==> src/rtl/controller_standby_mode_arbiter.sv <==
// Registered I2C/I3C standby controller hand-over: drains the outgoing side, waits for bus-free,
// then flips the TTI/PHY select. Optional drain timeout: CONTROLLER_STANDBY_ARB_TIMEOUT_EN.
module controller_standby_mode_arbiter #(
    parameter int unsigned CntWidth      = 20,
    parameter int unsigned TimeoutCycles = 4096
) (
    input  logic                clk_i,
    input  logic                rst_ni,
    input  logic                phy_en_i,
    input  logic                i3c_active_en_i,
    input  logic                i3c_standby_en_i,
    input  logic                i2c_busy_i,
    input  logic                i3c_busy_i,
    input  logic                tti_beat_pending_i,
    input  logic                scl_i,
    input  logic                sda_i,
    input  logic [CntWidth-1:0] t_bus_free_i,
    output logic                i2c_en_o,
    output logic                i3c_en_o,
    output logic                i2c_stop_req_o,
    output logic                i3c_stop_req_o,
    output logic                sel_i3c_o,
    output logic                switching_o,
    output logic                switch_done_o,
    output logic                timeout_o
);

    typedef enum logic [2:0] {
        StDisabled,
        StOnI2c,
        StOnI3c,
        StDrain,
        StWaitFree,
        StHandover
    } state_e;

    state_e state_q, state_d;

    logic sel_q, sel_d;
    logic i2c_en_q, i2c_en_d;
    logic i3c_en_q, i3c_en_d;
    logic i2c_stop_q, i2c_stop_d;
    logic i3c_stop_q, i3c_stop_d;
    logic switching_q, switching_d;
    logic done_q, done_d;

    logic [CntWidth-1:0] free_cnt_q, free_cnt_d;

    logic target_i3c;
    logic out_busy;
    logic bus_idle;
    logic bus_free;
    logic drained;
    logic drain_expired;

    assign target_i3c = i3c_active_en_i | i3c_standby_en_i;
    // sel_q still names the outgoing controller until the hand-over cycle.
    assign out_busy   = sel_q ? i3c_busy_i : i2c_busy_i;
    assign bus_idle   = scl_i & sda_i;
    assign bus_free   = (free_cnt_q >= t_bus_free_i);
    assign drained    = ~out_busy & ~tti_beat_pending_i;

`ifdef CONTROLLER_STANDBY_ARB_TIMEOUT_EN
    localparam int unsigned DrainW = $clog2(TimeoutCycles + 1);

    logic [DrainW-1:0] drain_cnt_q, drain_cnt_d;
    logic              timeout_q, timeout_d;

    assign drain_expired = (state_q == StDrain) &&
                           (drain_cnt_q >= DrainW'(TimeoutCycles - 1));

    always_comb begin
        drain_cnt_d = '0;
        if (state_q == StDrain && !drain_expired) begin
            drain_cnt_d = drain_cnt_q + 1'b1;
        end
    end

    always_comb begin
        timeout_d = timeout_q;
        if (!phy_en_i) begin
            timeout_d = 1'b0;
        end else if (drain_expired && state_d == StWaitFree) begin
            timeout_d = 1'b1;
        end
    end

    always_ff @(posedge clk_i or negedge rst_ni) begin
        if (!rst_ni) begin
            drain_cnt_q <= '0;
            timeout_q   <= 1'b0;
        end else begin
            drain_cnt_q <= drain_cnt_d;
            timeout_q   <= timeout_d;
        end
    end

    assign timeout_o = timeout_q;
`else
    logic unused_timeout_cfg;

    assign unused_timeout_cfg = ^TimeoutCycles;
    assign drain_expired      = 1'b0;
    assign timeout_o          = 1'b0;
`endif

    // Bus-free counter runs only in WAIT_FREE; any low on SCL/SDA restarts it.
    always_comb begin
        free_cnt_d = '0;
        if (state_q == StWaitFree && bus_idle) begin
            free_cnt_d = (&free_cnt_q) ? free_cnt_q : free_cnt_q + 1'b1;
        end
    end

    // State and output registers
    always_ff @(posedge clk_i or negedge rst_ni) begin
        if (!rst_ni) begin
            state_q     <= StDisabled;
            sel_q       <= 1'b0;
            i2c_en_q    <= 1'b0;
            i3c_en_q    <= 1'b0;
            i2c_stop_q  <= 1'b0;
            i3c_stop_q  <= 1'b0;
            switching_q <= 1'b0;
            done_q      <= 1'b0;
            free_cnt_q  <= '0;
        end else begin
            state_q     <= state_d;
            sel_q       <= sel_d;
            i2c_en_q    <= i2c_en_d;
            i3c_en_q    <= i3c_en_d;
            i2c_stop_q  <= i2c_stop_d;
            i3c_stop_q  <= i3c_stop_d;
            switching_q <= switching_d;
            done_q      <= done_d;
            free_cnt_q  <= free_cnt_d;
        end
    end

    // Next-state logic
    always_comb begin
        state_d = state_q;
        if (!phy_en_i) begin
            state_d = StDisabled;
        end else begin
            case (state_q)
                StDisabled: state_d = target_i3c ? StOnI3c : StOnI2c;
                StOnI2c: begin
                    if (target_i3c) state_d = StDrain;
                end
                StOnI3c: begin
                    if (!target_i3c) state_d = StDrain;
                end
                StDrain: begin
                    if (target_i3c == sel_q) begin
                        state_d = sel_q ? StOnI3c : StOnI2c;
                    end else if (drained || drain_expired) begin
                        state_d = StWaitFree;
                    end
                end
                StWaitFree: begin
                    if (target_i3c == sel_q) begin
                        state_d = sel_q ? StOnI3c : StOnI2c;
                    end else if (bus_free) begin
                        state_d = StHandover;
                    end
                end
                // sel_q has already toggled here, so it names the incoming side.
                StHandover: state_d = sel_q ? StOnI3c : StOnI2c;
                default:    state_d = StDisabled;
            endcase
        end
    end

    // Output logic: decoded from the next state so every output is a flop.
    always_comb begin
        sel_d       = sel_q;
        i2c_en_d    = 1'b0;
        i3c_en_d    = 1'b0;
        i2c_stop_d  = 1'b0;
        i3c_stop_d  = 1'b0;
        switching_d = 1'b0;
        done_d      = 1'b0;
        case (state_d)
            StOnI2c: begin
                sel_d    = 1'b0;
                i2c_en_d = 1'b1;
                done_d   = (state_q == StHandover);
            end
            StOnI3c: begin
                sel_d    = 1'b1;
                i3c_en_d = 1'b1;
                done_d   = (state_q == StHandover);
            end
            StDrain: begin
                i2c_en_d    = ~sel_q;
                i3c_en_d    = sel_q;
                i2c_stop_d  = ~sel_q;
                i3c_stop_d  = sel_q;
                switching_d = 1'b1;
            end
            StWaitFree: begin
                i2c_stop_d  = ~sel_q;
                i3c_stop_d  = sel_q;
                switching_d = 1'b1;
            end
            StHandover: begin
                sel_d       = ~sel_q;
                switching_d = 1'b1;
            end
            default: ;
        endcase
    end

    assign sel_i3c_o      = sel_q;
    assign i2c_en_o       = i2c_en_q;
    assign i3c_en_o       = i3c_en_q;
    assign i2c_stop_req_o = i2c_stop_q;
    assign i3c_stop_req_o = i3c_stop_q;
    assign switching_o    = switching_q;
    assign switch_done_o  = done_q;

endmodule

==> config.mk <==
export PLATFORM = ihp-sg13g2
export DESIGN_NAME = controller_standby_mode_arbiter
export DESIGN_NICKNAME = d
export VERILOG_FILES = /design/src/rtl/controller_standby_mode_arbiter.sv
export SDC_FILE = /design/constraint.sdc
export NUM_CORES = 1
export LEC_CHECK = 0
export CAP_MARGIN = 20
export CORE_MARGIN = 20
export CORE_UTILIZATION = 57
export DETAILED_ROUTE_END_ITERATION = 7
export DONT_BUFFER_PORTS = 1
export PLACE_DENSITY = 0.76
export SYNTH_ARGS = -nofsm -noshare
export SYNTH_HDL_FRONTEND = slang
export SYNTH_SLANG_ARGS = --single-unit
==> constraint.sdc <==
create_clock -name clk_i -period 1.3 [get_ports clk_i]
set_input_delay 0.065 -clock clk_i [delete_from_list [all_inputs] [get_ports clk_i]]
set_output_delay 0.065 -clock clk_i [all_outputs]
set_load 0.02 [all_outputs]
# Yosys cells after proc, flatten, opt, wreduce, memory -nomap -nowiden
# Cells that the tools add are included.
# word_totals
regBits	30
latch_bits	0
ramBits	0
rom_bits	0
output_inout_bits	8
wordCells	56
memories	0
# classes
n_addsub	1
multipliers	0
div_mod_pow	0
order_cmp	1
eq_ne	12
shift	0
mux	20
n_bitwise	6
reduce_logical	7
# op_table
operator	count
20-bit 2-to-1 mux	2
3-bit 2-to-1 mux	7
20-bit by 1-bit adder with 20-bit output (second input constant)	1
20-bit greater-or-equal comparator	1
20-bit AND reduction	1
3-bit one-hot mux with 6 select lines	1
3-bit by 2-bit == test with 1-bit output (second input constant)	4
3-bit == test (second input constant)	4
3-bit by 1-bit == test with 1-bit output (second input constant)	2
1-bit 2-to-1 mux	5
2-bit 2-to-1 mux	2
1-bit one-hot mux with 2 select lines	2
2-bit OR reduction	2
3-bit logical NOT	1
1-bit inverter	3
1-bit one-hot mux with 3 select lines	1
3-bit nonzero test	1
3-bit OR reduction	1
1-bit AND	2
2-bit inequality test (second input constant)	1
1-bit == test	1
1-bit logical AND	1
1-bit bitwise OR	1

# Longest topological paths before layout
# Gate-level depths: netlist (run 1).
# logic_depth
ltp_word	10
ltp_mapped	8
ltp_nobuf	7

# Worst setup path after synthesis (run 1)
# OpenSTA, ideal clock, no wires.
# synth_timing
kind	register to register
from	register free_cnt_q[1]
to	register free_cnt_q[14]
setup_time_ns	0.121
arrival_time_ns	1.123
slack_ns	0.056
stages_incl_launch_ff	8
n_path_buf	0
period_less_slack_ns	1.244
cell_sequence	dfrbpq_1 and4_2 nand4_1 nor2b_2 and3_2 nand3_1 xnor2_1 nor2_1
# synth_via
elab_chain_len	3
word_cells_on_any_way	5
# synth_rtl
item	line	source
start, declared	47	logic [CntWidth-1:0] free_cnt_q, free_cnt_d;
start signal, assigned	136	free_cnt_q <= free_cnt_d;
20-bit by 1-bit adder with 20-bit output	111	free_cnt_d = (&free_cnt_q) ? free_cnt_q : free_cnt_q + 1'b1;
20-bit 2-to-1 mux	111	
20-bit 2-to-1 mux	110	if (state_q == StWaitFree && bus_idle) begin
# Parallel ways exist; a longest one is shown, timed or not. The select of a mux whose other input is x is not followed.
# A chain may end at the register's enable or synchronous reset.

# Final worst setup path (run 1)
# layout_timing
from	register free_cnt_q[2]
to	register sel_q (netlist: sel_i3c_o)
# layout_via
elab_chain_len	7
word_cells_on_any_way	10
# layout_rtl
item	line	source
20-bit greater-or-equal comparator (*)	60	assign bus_free = (free_cnt_q >= t_bus_free_i);
3-bit 2-to-1 mux (*)	164	end else if (bus_free) begin
3-bit 2-to-1 mux (*)	162	if (target_i3c == sel_q) begin
3-bit one-hot mux with 6 select lines (*)	146	case (state_q)
3-bit 2-to-1 mux (*)	143	if (!phy_en_i) begin
3-bit == test, or another cell as far along	184	case (state_d)
1-bit one-hot mux with 3 select lines / 3-bit nonzero test (equally long branches)	--	
end signal, assigned	129	sel_q <= sel_d;
end, declared	39	logic sel_q, sel_d;
# Every way passes the cells marked *; elsewhere a longest branch is shown, timed or not.

==> results.rst, run 1 <==
.. list-table::
   :header-rows: 1

   * - Metric
     - Value
   * - Nature of the critical path startpoint
     - register
   * - Die Y
     - 118.6 um
   * - H-tree depth
     - 3
   * - Cell area after technology mapping
     - 3522 um2
   * - Pins over their fanout limit
     - 0
   * - Root Buffer Master
     - buf_4
   * - Width of the die
     - 118.6 um
   * - CP Cell Sequence
     - buf_2 -> a22oi_1 -> nand4_1 -> a221oi_1 -> o21ai_1 -> buf_2 -> nand2b_2 -> a221oi_1
   * - Critical Path Fanout Max
     - 5
   * - Initial antenna violation count
     - 0
   * - Number of antenna repair diodes
     - 0
   * - Synth top area share
     - 41.73%
   * - Hold WC Path Type
     - in -> reg
   * - Vias in the first global route
     - 1,725
   * - Static Leak
     - 127.5 nW
   * - Critical-path cell with the highest stage delay
     - dfrbpq_2
   * - Detailed-route wire length
     - 6.987 mm
   * - Register bit count reported by yosys
     - 30
   * - Number of port buffers
     - 0
   * - TritonCTS clock tree
     - done
   * - Number of cells on the worst reg-to-reg path
     - 8
   * - Longest Clk Path Bufs
     - 2
   * - Sort of element at the end of the critical path
     - register
   * - Status
     - finished, final reports clean
   * - Critical hold path startpoint
     - scl_i
   * - Mean Syn Cell Area
     - 14.55 um2
   * - Ratio of cells with drive above 1 in the final layout
     - 15.03%
   * - Total number of clock tree sinks
     - 30
   * - Cell type with the largest total area after synthesis
     - dfrbpq_1
   * - Antenna-violating nets left
     - 0
   * - Total via count after detailed routing
     - 1,836
   * - Half-perimeter wire length after detailed placement
     - 5.316 mm
   * - Final-report max-slew violation count
     - 0
   * - Clock slew at the register clock pins of the worst setup and hold paths
     - 40 ps
   * - Die area
     - 14,070 um2
   * - Final hold viol count
     - 0
   * - Number of DRC markers in iteration 0
     - 71
   * - Placement-stage worst setup slack
     - 3.426 ps
   * - Crit path max-delay family
     - compound AO/OA/AOI/OAI gates
   * - Post-DR vias/cell
     - 6.000
   * - Number of search-and-repair iterations in the first detailed-routing pass
     - 4
   * - Delay contributed by the slowest stage of the critical path
     - 190 ps
   * - Fillcell total
     - 290
   * - Clock insertion delay at the later pin of the skew report
     - 220 ps
   * - Post-route worst setup slack
     - 31.54 ps
   * - DRC viols
     - 0
   * - Endpoint of the worst hold path
     - free_cnt_q[3]
   * - Core area
     - 5915 um2
   * - Total track usage
     - 7.007%
   * - Ys Warns
     - 1
   * - Row count
     - 20
   * - Post-synthesis sequential area ratio
     - 41.73%
   * - R2R setup slack
     - 30 ps
   * - Number of nets in the synthesized netlist
     - 272
   * - Final worst path period need
     - 1268 ps
   * - Synth-to-layout area growth
     - 19.01%
   * - Final Wtd Congestion
     - 0.5003
   * - Worst reg2reg path startpoint
     - free_cnt_q[2]
   * - Worst path buffer plus inverter count
     - 2
   * - Top cells by area in the synthesized netlist
     - dfrbpq_1, nand2b_1, nor2_1
   * - Global-route wire length before repair
     - 10.66 mm
   * - Max-capacitance violation count
     - 0
   * - Count of non-filler cells in the finished layout
     - 306
   * - IR drop worst, VDD
     - 0.002931 V
   * - Avg WL per Cell
     - 22.83 um
   * - Worst Hold Depth
     - 3
   * - Transition time of the tightest slew-check pin
     - 340.4 ps
   * - Part of the cycle the worst path needs
     - 97.57%
   * - Final setup violation count
     - 0
   * - Tap cell count
     - 0
   * - Power per unit of standard cell area
     - 466.4 nW/um2
   * - RSZ-0062 raised after global routing
     - yes
   * - Count of nets after finishing
     - 336
   * - # IOs
     - 38
   * - Achievable frequency
     - 0.7884 GHz
   * - FF/Latch Area
     - 1493 um2
   * - Relative slew margins
     - 86.42%
   * - Unique masters post-synth
     - 33
   * - Largest net degree at the start of global routing
     - 31
   * - Total overflow reported by the global router
     - 0
   * - Initial Util
     - 59.54%
   * - Critical Path AT
     - 1350 ps
   * - Area occupied by multi-input gates
     - 1965 um2
   * - Required time of the critical path
     - 1380 ps
   * - Cell count after synthesis
     - 242
   * - Kind of critical path
     - reg -> reg
   * - Post-placement cell count
     - 278
   * - Inserted Clock Buffers
     - 9
   * - Worst Clk Skew
     - 4.240 ps
   * - R2R Path End
     - sel_i3c_o
[state kept, by name, indices dropped and copies added, names as in the netlist]
signal          cells
free_cnt_q         20
sel_i3c_o           1
i2c_en_o            1
switching_o         1
i2c_stop_req_o      1
state_q             3
i3c_stop_req_o      1
switch_done_o       1
i3c_en_o            1
[logic make-up (layout without fill, tap and decap cells)]
kind of cell    count (synthesis)  after routing  share of synthesized area (%)
simple gates                  135            135                          36.37
compound gates                 37             37                          10.61
xor+xnor                       18             18                          7.419
buf+inv                        21             85                          3.658
flops                          30             30                          41.73
other cells                     1              1                         0.2061
[worst min-delay path, cell delays in order]
cell     delay (ps)
nand4_1         100
a21oi_1          60
and2_1           70
[placed cells by master (no fill, tap or decap), drive strengths merged, types with 7 or more instances in the layout]
master | netlist | final
buf | 4 | 63
dfrbpq | 30 | 30
nor2 | 25 | 25
nand2b | 20 | 20
inv | 17 | 19
nand2 | 16 | 16
a21oi | 15 | 15
o21ai | 13 | 13
xnor2 | 11 | 11
nor3 | 11 | 11
nand3 | 10 | 10
nand4 | 9 | 9
nor2b | 9 | 9
xor2 | 7 | 7
[worst max path at each step]
stage | from | to | slack [ps] | cells after the start
2_1_floorplan | free_cnt_q[1] | free_cnt_q[14] | 60 | 7
3_3_place_gp | free_cnt_q[16] | free_cnt_q[8] | 40 | 7
3_5_place_dp | free_cnt_q[18] | switching_o | 3 | 7
4_1_cts | free_cnt_q[12] | sel_i3c_o | 2 | 8
5_1_grt | free_cnt_q[12] | i2c_en_o | -50 | 8
6_report | free_cnt_q[2] | sel_i3c_o | 30 | 8
[cell type report]
| type | instances | share of cell area, % |
|---|---|---|
| inverters | 17 | 2.208 |
| tie cells | 1 | 0.1732 |
| multi-input cells | 190 | 46.88 |
| clock buffers | 9 | 3.117 |
| flip-flops and latches | 30 | 35.63 |
| repair buffers | 57 | 11.73 |
| clock inverters | 2 | 0.2597 |
[what timing repair did]
action	in CTS	in global routing
endpoints found under the hold margin	34	1
gates resized for setup	1	27
endpoints found under the setup margin	3	19
setup buffers	1	9
hold buffers	2	1
pin swaps	1	26
[where the power goes]
part	switching (mW)	internal [mW]	total (mW)
combinational	0.0995	0.0746	0.174
sequential	0.0159	1.28	1.30
clock	0.227	0.257	0.484
total	0.342	1.61	1.95
[routing by layer]
| layer | share of wire, % | wire length (um) | global-route usage (%) | vias up |
|---|---|---|---|---|
| Metal5 | 0 | 0 | 0 | - |
| Metal4 | 2.8 | 196 | 0 | 0 |
| Metal3 | 42 | 2922 | 10.07 | 38 |
| Metal2 | 55 | 3868 | 19.18 | 807 |
| Metal1 | - | - | - | 991 |
[through the flow]
stage	hold WS (ps)	cell area [um2]	TNS, ps	utilization [%]	power, mW
finish	106.5	4191	0	70.86	1.955
CTS	3.294	3975	0	67.21	1.950
global placement	159.1	3785	0	63.99	1.452
floorplan	150.6	3522	0	-	1.418
global route	117.5	4191	-213.1	70.86	2.024
detailed placement	155.1	3785	0	63.99	1.455
[cell usage after synthesis (all sizes together)]
cell and instances:
nor3 11, nand2 16, nor4 6, or2 6, and3 5, a21oi 15, nand3b 5, nand3 10
nand2b 20, buf 4, nor2 25, a221oi 5, tielo 1, o21ai 13, xnor2 11, nor2b 9
dfrbpq 30, or3 3, a21o 2, and2 5, inv 17, xor2 7, nand4 9, and4 2
or4 3, a22oi 2
Note: power is estimated with default switching activity, not from simulation.
==> inputs of run 2 (changes only) <==
Settings changed: BUFFER_PORTS_ARGS set to -buffer_cell sg13g2_buf_2, CORE_ASPECT_RATIO set to 1.1, CORE_UTILIZATION 57 to 51, DONT_BUFFER_PORTS 1 to unset, PLACE_DENSITY 0.76 to 0.75.
==> results.rst, run 2 (synthesized netlist as in run 1, its figures left out) <==
.. list-table::
   :header-rows: 1

   * - Metric
     - Value
   * - Tap cell count
     - 0 (unchanged)
   * - DRC viols
     - 0 (unchanged)
   * - Clock insertion delay at the later pin of the skew report
     - 220 ps (about the same)
   * - Largest registers
     - free_cnt_q x20, state_q x3 (unchanged)
   * - Number of antenna repair diodes
     - 0 (unchanged)
   * - Worst reg2reg path startpoint
     - free_cnt_q[19] (was free_cnt_q[2])
   * - Worst Clk Skew
     - 6.709 ps (was 4.240 ps)
   * - Commonest cells after routing, fill and taps aside
     - buf_2, buf_1, nor2_1, dfrbpq_1 (was buf_1, nor2_1, inv_1, nand2b_1, dfrbpq_1)
   * - Largest reg by FF count
     - free_cnt_q (unchanged)
   * - Number of cells on the worst reg-to-reg path
     - 9 (was 8)
   * - Largest net degree at the start of global routing
     - 9 (was 31)
   * - Longest Clk Path Bufs
     - 2 (unchanged)
   * - Clock slew at the register clock pins of the worst setup and hold paths
     - 40 ps (about the same)
   * - Max-capacitance violation count
     - 0 (unchanged)
   * - Antenna-violating nets left
     - 0 (unchanged)
   * - RSZ-0062 raised after global routing
     - yes (unchanged)
   * - Number of port buffers
     - 36 (was 0)
   * - Global-route wire length before repair
     - 11.16 mm (was 10.66 mm)
   * - R2R setup slack
     - -0.06 ps (was 30 ps)
   * - R2R Path End
     - i3c_en_o (was sel_i3c_o)
   * - Die Y
     - 127.2 um (was 118.6 um)
   * - Endpoint of the worst hold path
     - i2c_stop_req_o (was free_cnt_q[3])
   * - Synth-to-layout area growth
     - 24.27% (was 19.01%)
   * - Pins over their fanout limit
     - 0 (unchanged)
   * - Avg WL per Cell
     - 21.28 um (was 22.83 um)
   * - Required time of the critical path
     - 1400 ps (was 1380 ps)
   * - Transition time of the tightest slew-check pin
     - 252.1 ps (was 340.4 ps)
   * - Power per unit of standard cell area
     - 458.3 nW/um2 (was 466.4 nW/um2)
   * - Initial Util
     - 53.80% (was 59.54%)
   * - Final setup violation count
     - 1 (was 0)
   * - Width of the die
     - 119.2 um (was 118.6 um)
   * - Post-route worst setup slack
     - -0.06051 ps (was 31.54 ps)
   * - Relative slew margins
     - 89.95% (was 86.42%)
   * - Die area
     - 15,160 um2 (was 14,070 um2)
   * - Kind of critical path
     - reg -> reg (unchanged)
   * - Inserted Clock Buffers
     - 9 (unchanged)
   * - Leading cell type in the layout, fill and taps excluded
     - buf_2 (was buf_1)
   * - Ratio of cells with drive above 1 in the final layout
     - 23.78% (was 15.03%)
   * - Post-route design area
     - 4376 um2 (was 4191 um2)
   * - Violations in the final reports
     - negative setup slack
   * - Sort of element at the end of the critical path
     - register (unchanged)
   * - Vias in the first global route
     - 1,918 (was 1,725)
   * - Critical Path AT
     - 1400 ps (was 1350 ps)
   * - Part of the cycle the worst path needs
     - 100.0% (was 97.57%)
   * - Half-perimeter wire length after detailed placement
     - 5.647 mm (was 5.316 mm)
   * - Status
     - complete, but fails checks (was finished, final reports clean)
   * - Final-report max-slew violation count
     - 0 (unchanged)
   * - Worst slack on hold paths
     - 27.63 ps (was 106.5 ps)
   * - Total track usage
     - 6.713% (was 7.007%)
   * - Critical Path Fanout Max
     - 5 (unchanged)
   * - TritonCTS clock tree
     - done (unchanged)
   * - Setup TNS
     - -0.06051 ps (was 0 ps)
   * - Root Buffer Master
     - buf_4 (unchanged)
   * - Critical hold path startpoint
     - phy_en_i (was scl_i)
   * - H-tree depth
     - 3 (unchanged)
   * - Row count
     - 22 (was 20)
   * - Final worst path period need
     - 1300 ps (was 1268 ps)
   * - Max reg flops
     - 20 (unchanged)
   * - Total via count after detailed routing
     - 1,858 (was 1,836)
   * - Nature of the critical path startpoint
     - register (unchanged)
   * - Total overflow reported by the global router
     - 0 (unchanged)
   * - DP Area
     - 4111 um2 (was 3785 um2)
   * - Core area
     - 6546 um2 (was 5915 um2)
   * - Hold WC Path Type
     - in -> reg (unchanged)
   * - Number of search-and-repair iterations in the first detailed-routing pass
     - 4 (unchanged)
   * - Detailed-route wire length
     - 6.979 mm (was 6.987 mm)
   * - # IOs
     - 38 (unchanged)
   * - Count of nets after finishing
     - 358 (was 336)
   * - Final hold viol count
     - 0 (unchanged)
   * - Overall power of the completed layout
     - 2.006 mW (was 1.955 mW)
   * - Number of DRC markers in iteration 0
     - 76 (was 71)
   * - Total number of clock tree sinks
     - 30 (unchanged)
   * - Worst Hold Depth
     - 3 (unchanged)
   * - Final Wtd Congestion
     - 0.4937 (was 0.5003)
   * - Static Leak
     - 155.7 nW (was 127.5 nW)
   * - IR drop worst, VDD
     - 0.005127 V (was 0.002931 V)
   * - Initial antenna violation count
     - 0 (unchanged)
   * - Achievable frequency
     - 0.7692 GHz (was 0.7884 GHz)
   * - Hold buffer count at cts
     - 0 (was 2)
   * - Post-DR vias/cell
     - 5.665 (was 6.000)
-- run 2: cell count changes in the layout (fill, tap and decap cells not counted), sizes merged --
cell         before  now
dlygate4sd3       3    0
buf              63   88
-- run 2: metrics by stage --
stage                     cells  util [%]  setup WS (ps)
after global routing        328     66.85         -95.73
final                       328     66.85       -0.06051
after CTS                   324     65.11          15.47
after global placement      312     62.80         -16.25
after detailed placement    312     62.80         -13.83
after floorplan             242         -          55.89
-- run 2: power by group --
group / internal (mW) / total (mW) / switching [mW]
logic: 0.102 / 0.231 / 0.130
registers: 1.28 / 1.29 / 0.00703
clock network: 0.257 / 0.488 / 0.231
total: 1.64 / 2.01 / 0.367
-- run 2: area by class of cell --
class,instances,area [um2]
Sequential cell,30,1479
Fill cell,337,2170
Clock buffer,9,130.6
Clock inverter,2,10.89
Multi-Input combinational cell,190,1989
Tie cell,1,7.258
Timing Repair Buffer,79,667.7
Inverter,17,92.53
-- run 2: per-layer routing --
layer	vias to the layer above	wire, um	track usage, %
Metal5	-	0	0
Metal4	0	93	0
Metal3	20	2896	10.45
Metal2	799	3989	17.31
Metal1	1039	-	-
-- run 2: critical path, stage by stage, from the launching register on --
cell and delay, ps:
dfrbpq_2 200, xnor2_1 90, nand4_1 190, nor4_2 180, o21ai_1 70, o21ai_1 100
buf_2 120, nand2b_2 100, buf_1 80, a21oi_2 50
-- run 2: timing repair --
| action | in CTS | in global routing |
|---|---|---|
| endpoints found under the setup margin | 5 | 11 |
| setup buffers | 1 | 4 |
| resized for setup | 0 | 18 |
| gates cloned | 0 | 0 |
| pin swaps | 1 | 17 |
-- run 2: worst max-delay path by stage --
stage                    from             end  slack, ps  cells after the start
3_3_place_gp   free_cnt_q[19]        i2c_en_o        -20                      7
5_1_grt         free_cnt_q[2]       sel_i3c_o       -100                      8
4_1_cts        free_cnt_q[12]        i2c_en_o         20                      8
3_5_place_dp       state_q[2]        i2c_en_o        -10                      7
2_1_floorplan   free_cnt_q[1]  free_cnt_q[14]         60                      7
6_report       free_cnt_q[19]        i3c_en_o      -0.06                      9
==> inputs of run 3 (changes only) <==
Settings changed: CTS_CLUSTER_SIZE set to 7, PLACE_DENSITY 0.75 to 0.76, SKIP_CTS_REPAIR_TIMING set to 1.
==> results.rst, run 3 (synthesized netlist as in run 1, its figures left out) <==
.. list-table::
   :header-rows: 1

   * - Metric
     - Value
   * - H-tree depth
     - 3 (unchanged)
   * - Number of antenna repair diodes
     - 0 (unchanged)
   * - Synth-to-layout area growth
     - 25.97% (was 24.27%)
   * - Relative slew margins
     - 90.66% (was 89.95%)
   * - Total number of clock tree sinks
     - 30 (unchanged)
   * - Initial Util
     - 53.80% (unchanged)
   * - Endpoint of the worst hold path
     - i2c_stop_req_o (unchanged)
   * - Fillcell total
     - 331 (was 337)
   * - Overall power of the completed layout
     - 1.988 mW (was 2.006 mW)
   * - Required time of the critical path
     - 1400 ps (about the same)
   * - Crit path max-delay family
     - compound AO/OA/AOI/OAI gates (was simple AND/OR/NAND/NOR gates)
   * - Nature of the critical path startpoint
     - register (unchanged)
   * - Antenna-violating nets left
     - 0 (unchanged)
   * - Critical Path Fanout Max
     - 5 (unchanged)
   * - Final worst path period need
     - 1257 ps (was 1300 ps)
   * - Critical hold path startpoint
     - phy_en_i (unchanged)
   * - Critical Path AT
     - 1360 ps (was 1400 ps)
   * - Static Leak
     - 155.5 nW (was 155.7 nW)
   * - CP Cell Sequence
     - xor2_1 -> or4_1 -> a221oi_1 -> o21ai_1 -> o21ai_1 -> buf_2 -> nand2b_2 -> buf_2 -> a21oi_2 (was xnor2_1 -> nand4_1 -> nor4_2 -> o21ai_1 -> o21ai_1 -> buf_2 -> nand2b_2 -> buf_1 -> a21oi_2)
   * - Number of cells on the worst reg-to-reg path
     - 9 (unchanged)
   * - RSZ-0062 raised after global routing
     - yes (unchanged)
   * - Number of search-and-repair iterations in the first detailed-routing pass
     - 4 (unchanged)
   * - Achievable frequency
     - 0.7953 GHz (was 0.7692 GHz)
   * - Delay contributed by the slowest stage of the critical path
     - 210 ps (was 200 ps)
   * - R2R Path End
     - i3c_en_o (unchanged)
   * - Status
     - finished, final reports clean (was complete, but fails checks)
   * - FF/Latch Area
     - 1484 um2 (was 1479 um2)
   * - DRC viols
     - 0 (unchanged)
   * - Metal3 routed wirelength
     - 2.861 mm (was 2.896 mm)
   * - Power per unit of standard cell area
     - 448.2 nW/um2 (was 458.3 nW/um2)
   * - Hold WC Path Type
     - in -> reg (unchanged)
   * - IR drop worst, VDD
     - 0.003211 V (was 0.005127 V)
   * - Initial antenna violation count
     - 0 (unchanged)
   * - Leading cell type in the layout, fill and taps excluded
     - buf_2 (unchanged)
   * - Longest Clk Path Bufs
     - 2 (unchanged)
   * - Worst Hold Depth
     - 3 (unchanged)
   * - Avg WL per Cell
     - 21.65 um (was 21.28 um)
   * - Worst reg2reg path startpoint
     - free_cnt_q[9] (was free_cnt_q[19])
   * - Area occupied by multi-input gates
     - 1985 um2 (was 1989 um2)
   * - Worst Clk Skew
     - 3.626 ps (was 6.709 ps)
   * - Worst path buffer plus inverter count
     - 2 (unchanged)
   * - DP Area
     - 4099 um2 (was 4111 um2)
   * - TritonCTS clock tree
     - done (unchanged)
   * - Clock slew at the register clock pins of the worst setup and hold paths
     - 40 ps (about the same)
   * - Number of DRC markers in iteration 0
     - 123 (was 76)
   * - Clock insertion delay at the later pin of the skew report
     - 220 ps (about the same)
   * - Largest net degree at the start of global routing
     - 9 (unchanged)
   * - Largest registers
     - free_cnt_q x20, state_q x3 (unchanged)
   * - Total via count after detailed routing
     - 1,894 (was 1,858)
   * - DRT Metal2 WL
     - 4.282 mm (was 3.989 mm)
   * - Critical-path cell with the highest stage delay
     - or4_1 (was dfrbpq_2)
   * - Kind of critical path
     - reg -> reg (unchanged)
   * - Die Y
     - 127.2 um (unchanged)
   * - Post-route design area
     - 4436 um2 (was 4376 um2)
   * - Count of nets after finishing
     - 363 (was 358)
   * - Global-route wire length before repair
     - 11.02 mm (was 11.16 mm)
   * - Total track usage
     - 6.706% (was 6.713%)
   * - Total overflow reported by the global router
     - 0 (unchanged)
   * - Half-perimeter wire length after detailed placement
     - 5.771 mm (was 5.647 mm)
   * - Final setup violation count
     - 0 (was 1)
   * - Commonest cells after routing, fill and taps aside
     - buf_2, buf_1, nor2_1, dfrbpq_1 (unchanged)
   * - Final-report max-slew violation count
     - 0 (unchanged)
   * - Post-DR vias/cell
     - 5.688 (was 5.665)
   * - Routed Metal4 length
     - 68 um (was 93 um)
   * - Number of port buffers
     - 36 (unchanged)
   * - Largest reg by FF count
     - free_cnt_q (unchanged)
   * - Die area
     - 15,160 um2 (unchanged)
   * - Vias in the first global route
     - 1,892 (was 1,918)
   * - Sort of element at the end of the critical path
     - register (unchanged)
   * - Ratio of cells with drive above 1 in the final layout
     - 24.62% (was 23.78%)
   * - Part of the cycle the worst path needs
     - 96.72% (was 100.0%)
   * - Max-capacitance violation count
     - 0 (unchanged)
   * - # IOs
     - 38 (unchanged)
   * - Max reg flops
     - 20 (unchanged)
   * - Final Wtd Congestion
     - 0.4943 (was 0.4937)
   * - Final hold viol count
     - 0 (unchanged)
   * - Width of the die
     - 119.2 um (unchanged)
   * - Row count
     - 22 (unchanged)
   * - Inserted Clock Buffers
     - 9 (unchanged)
   * - Pins over their fanout limit
     - 0 (unchanged)
   * - Tap cell count
     - 0 (unchanged)
   * - Transition time of the tightest slew-check pin
     - 234.3 ps (was 252.1 ps)
   * - Root Buffer Master
     - buf_4 (unchanged)
   * - Detailed-route wire length
     - 7.211 mm (was 6.979 mm)
   * - Core area
     - 6546 um2 (unchanged)
   * - R2R setup slack
     - 40 ps (was -0.06 ps)
[run 3: final cells by class]
class	instances	area share [%]
inverters	17	2.086
tie cells	1	0.1636
clock inverters	2	0.2454
multi-input cells	190	44.74
flip-flops and latches	30	33.46
repair buffers	84	16.36
clock buffers	9	2.945
[run 3: how the worst max path moves through the flow]
stage | end | slack [ps] | depth (start not counted) | startpoint
final | i3c_en_o | 40 | 9 | free_cnt_q[9]
after global routing | sel_i3c_o | -60 | 8 | free_cnt_q[3]
after CTS | switching_o | -30 | 7 | free_cnt_q[19]
after detailed placement | i2c_en_o | 4 | 7 | free_cnt_q[19]
after global placement | i2c_en_o | 20 | 7 | free_cnt_q[9]
after floorplan | free_cnt_q[14] | 60 | 7 | free_cnt_q[1]
[run 3: stage by stage]
stage	utilization, %	setup TNS (ps)	worst slack (ps)	instances	hold slack, ps
2_1_floorplan	-	0	55.89	242	150.6
3_3_place_gp	62.61	0	15.52	313	254.4
3_5_place_dp	62.61	0	4.007	313	254.4
4_1_cts	64.77	-54.39	-27.42	324	17.00
5_1_grt	67.77	-213.7	-56.19	333	15.22
6_report	67.77	0	42.60	333	27.48
[run 3: power breakdown]
part           total (mW)  internal (mW)  switching, mW
Clock               0.470          0.257          0.214
Combinational       0.225          0.102          0.123
Sequential           1.29           1.28         0.0110
[run 3: worst reg2reg max path: cells and delay by family (launching register included)]
kind | cells | stage delay, ps
DFF | 1 | 200
AOI/OAI and AO/OA | 4 | 350
and+or+nand+nor | 2 | 310
xor gates and xnor gates | 1 | 100
buffers and inverters | 2 | 190
[run 3: layer usage]
metal   share of wire [%]  global-route usage [%]  vias up
Metal1                  -                       -     1045
Metal2                 59                   18.46      833
Metal3                 40                   9.567       16
Metal4               0.94                       0        0
Metal5                  0                       0        -
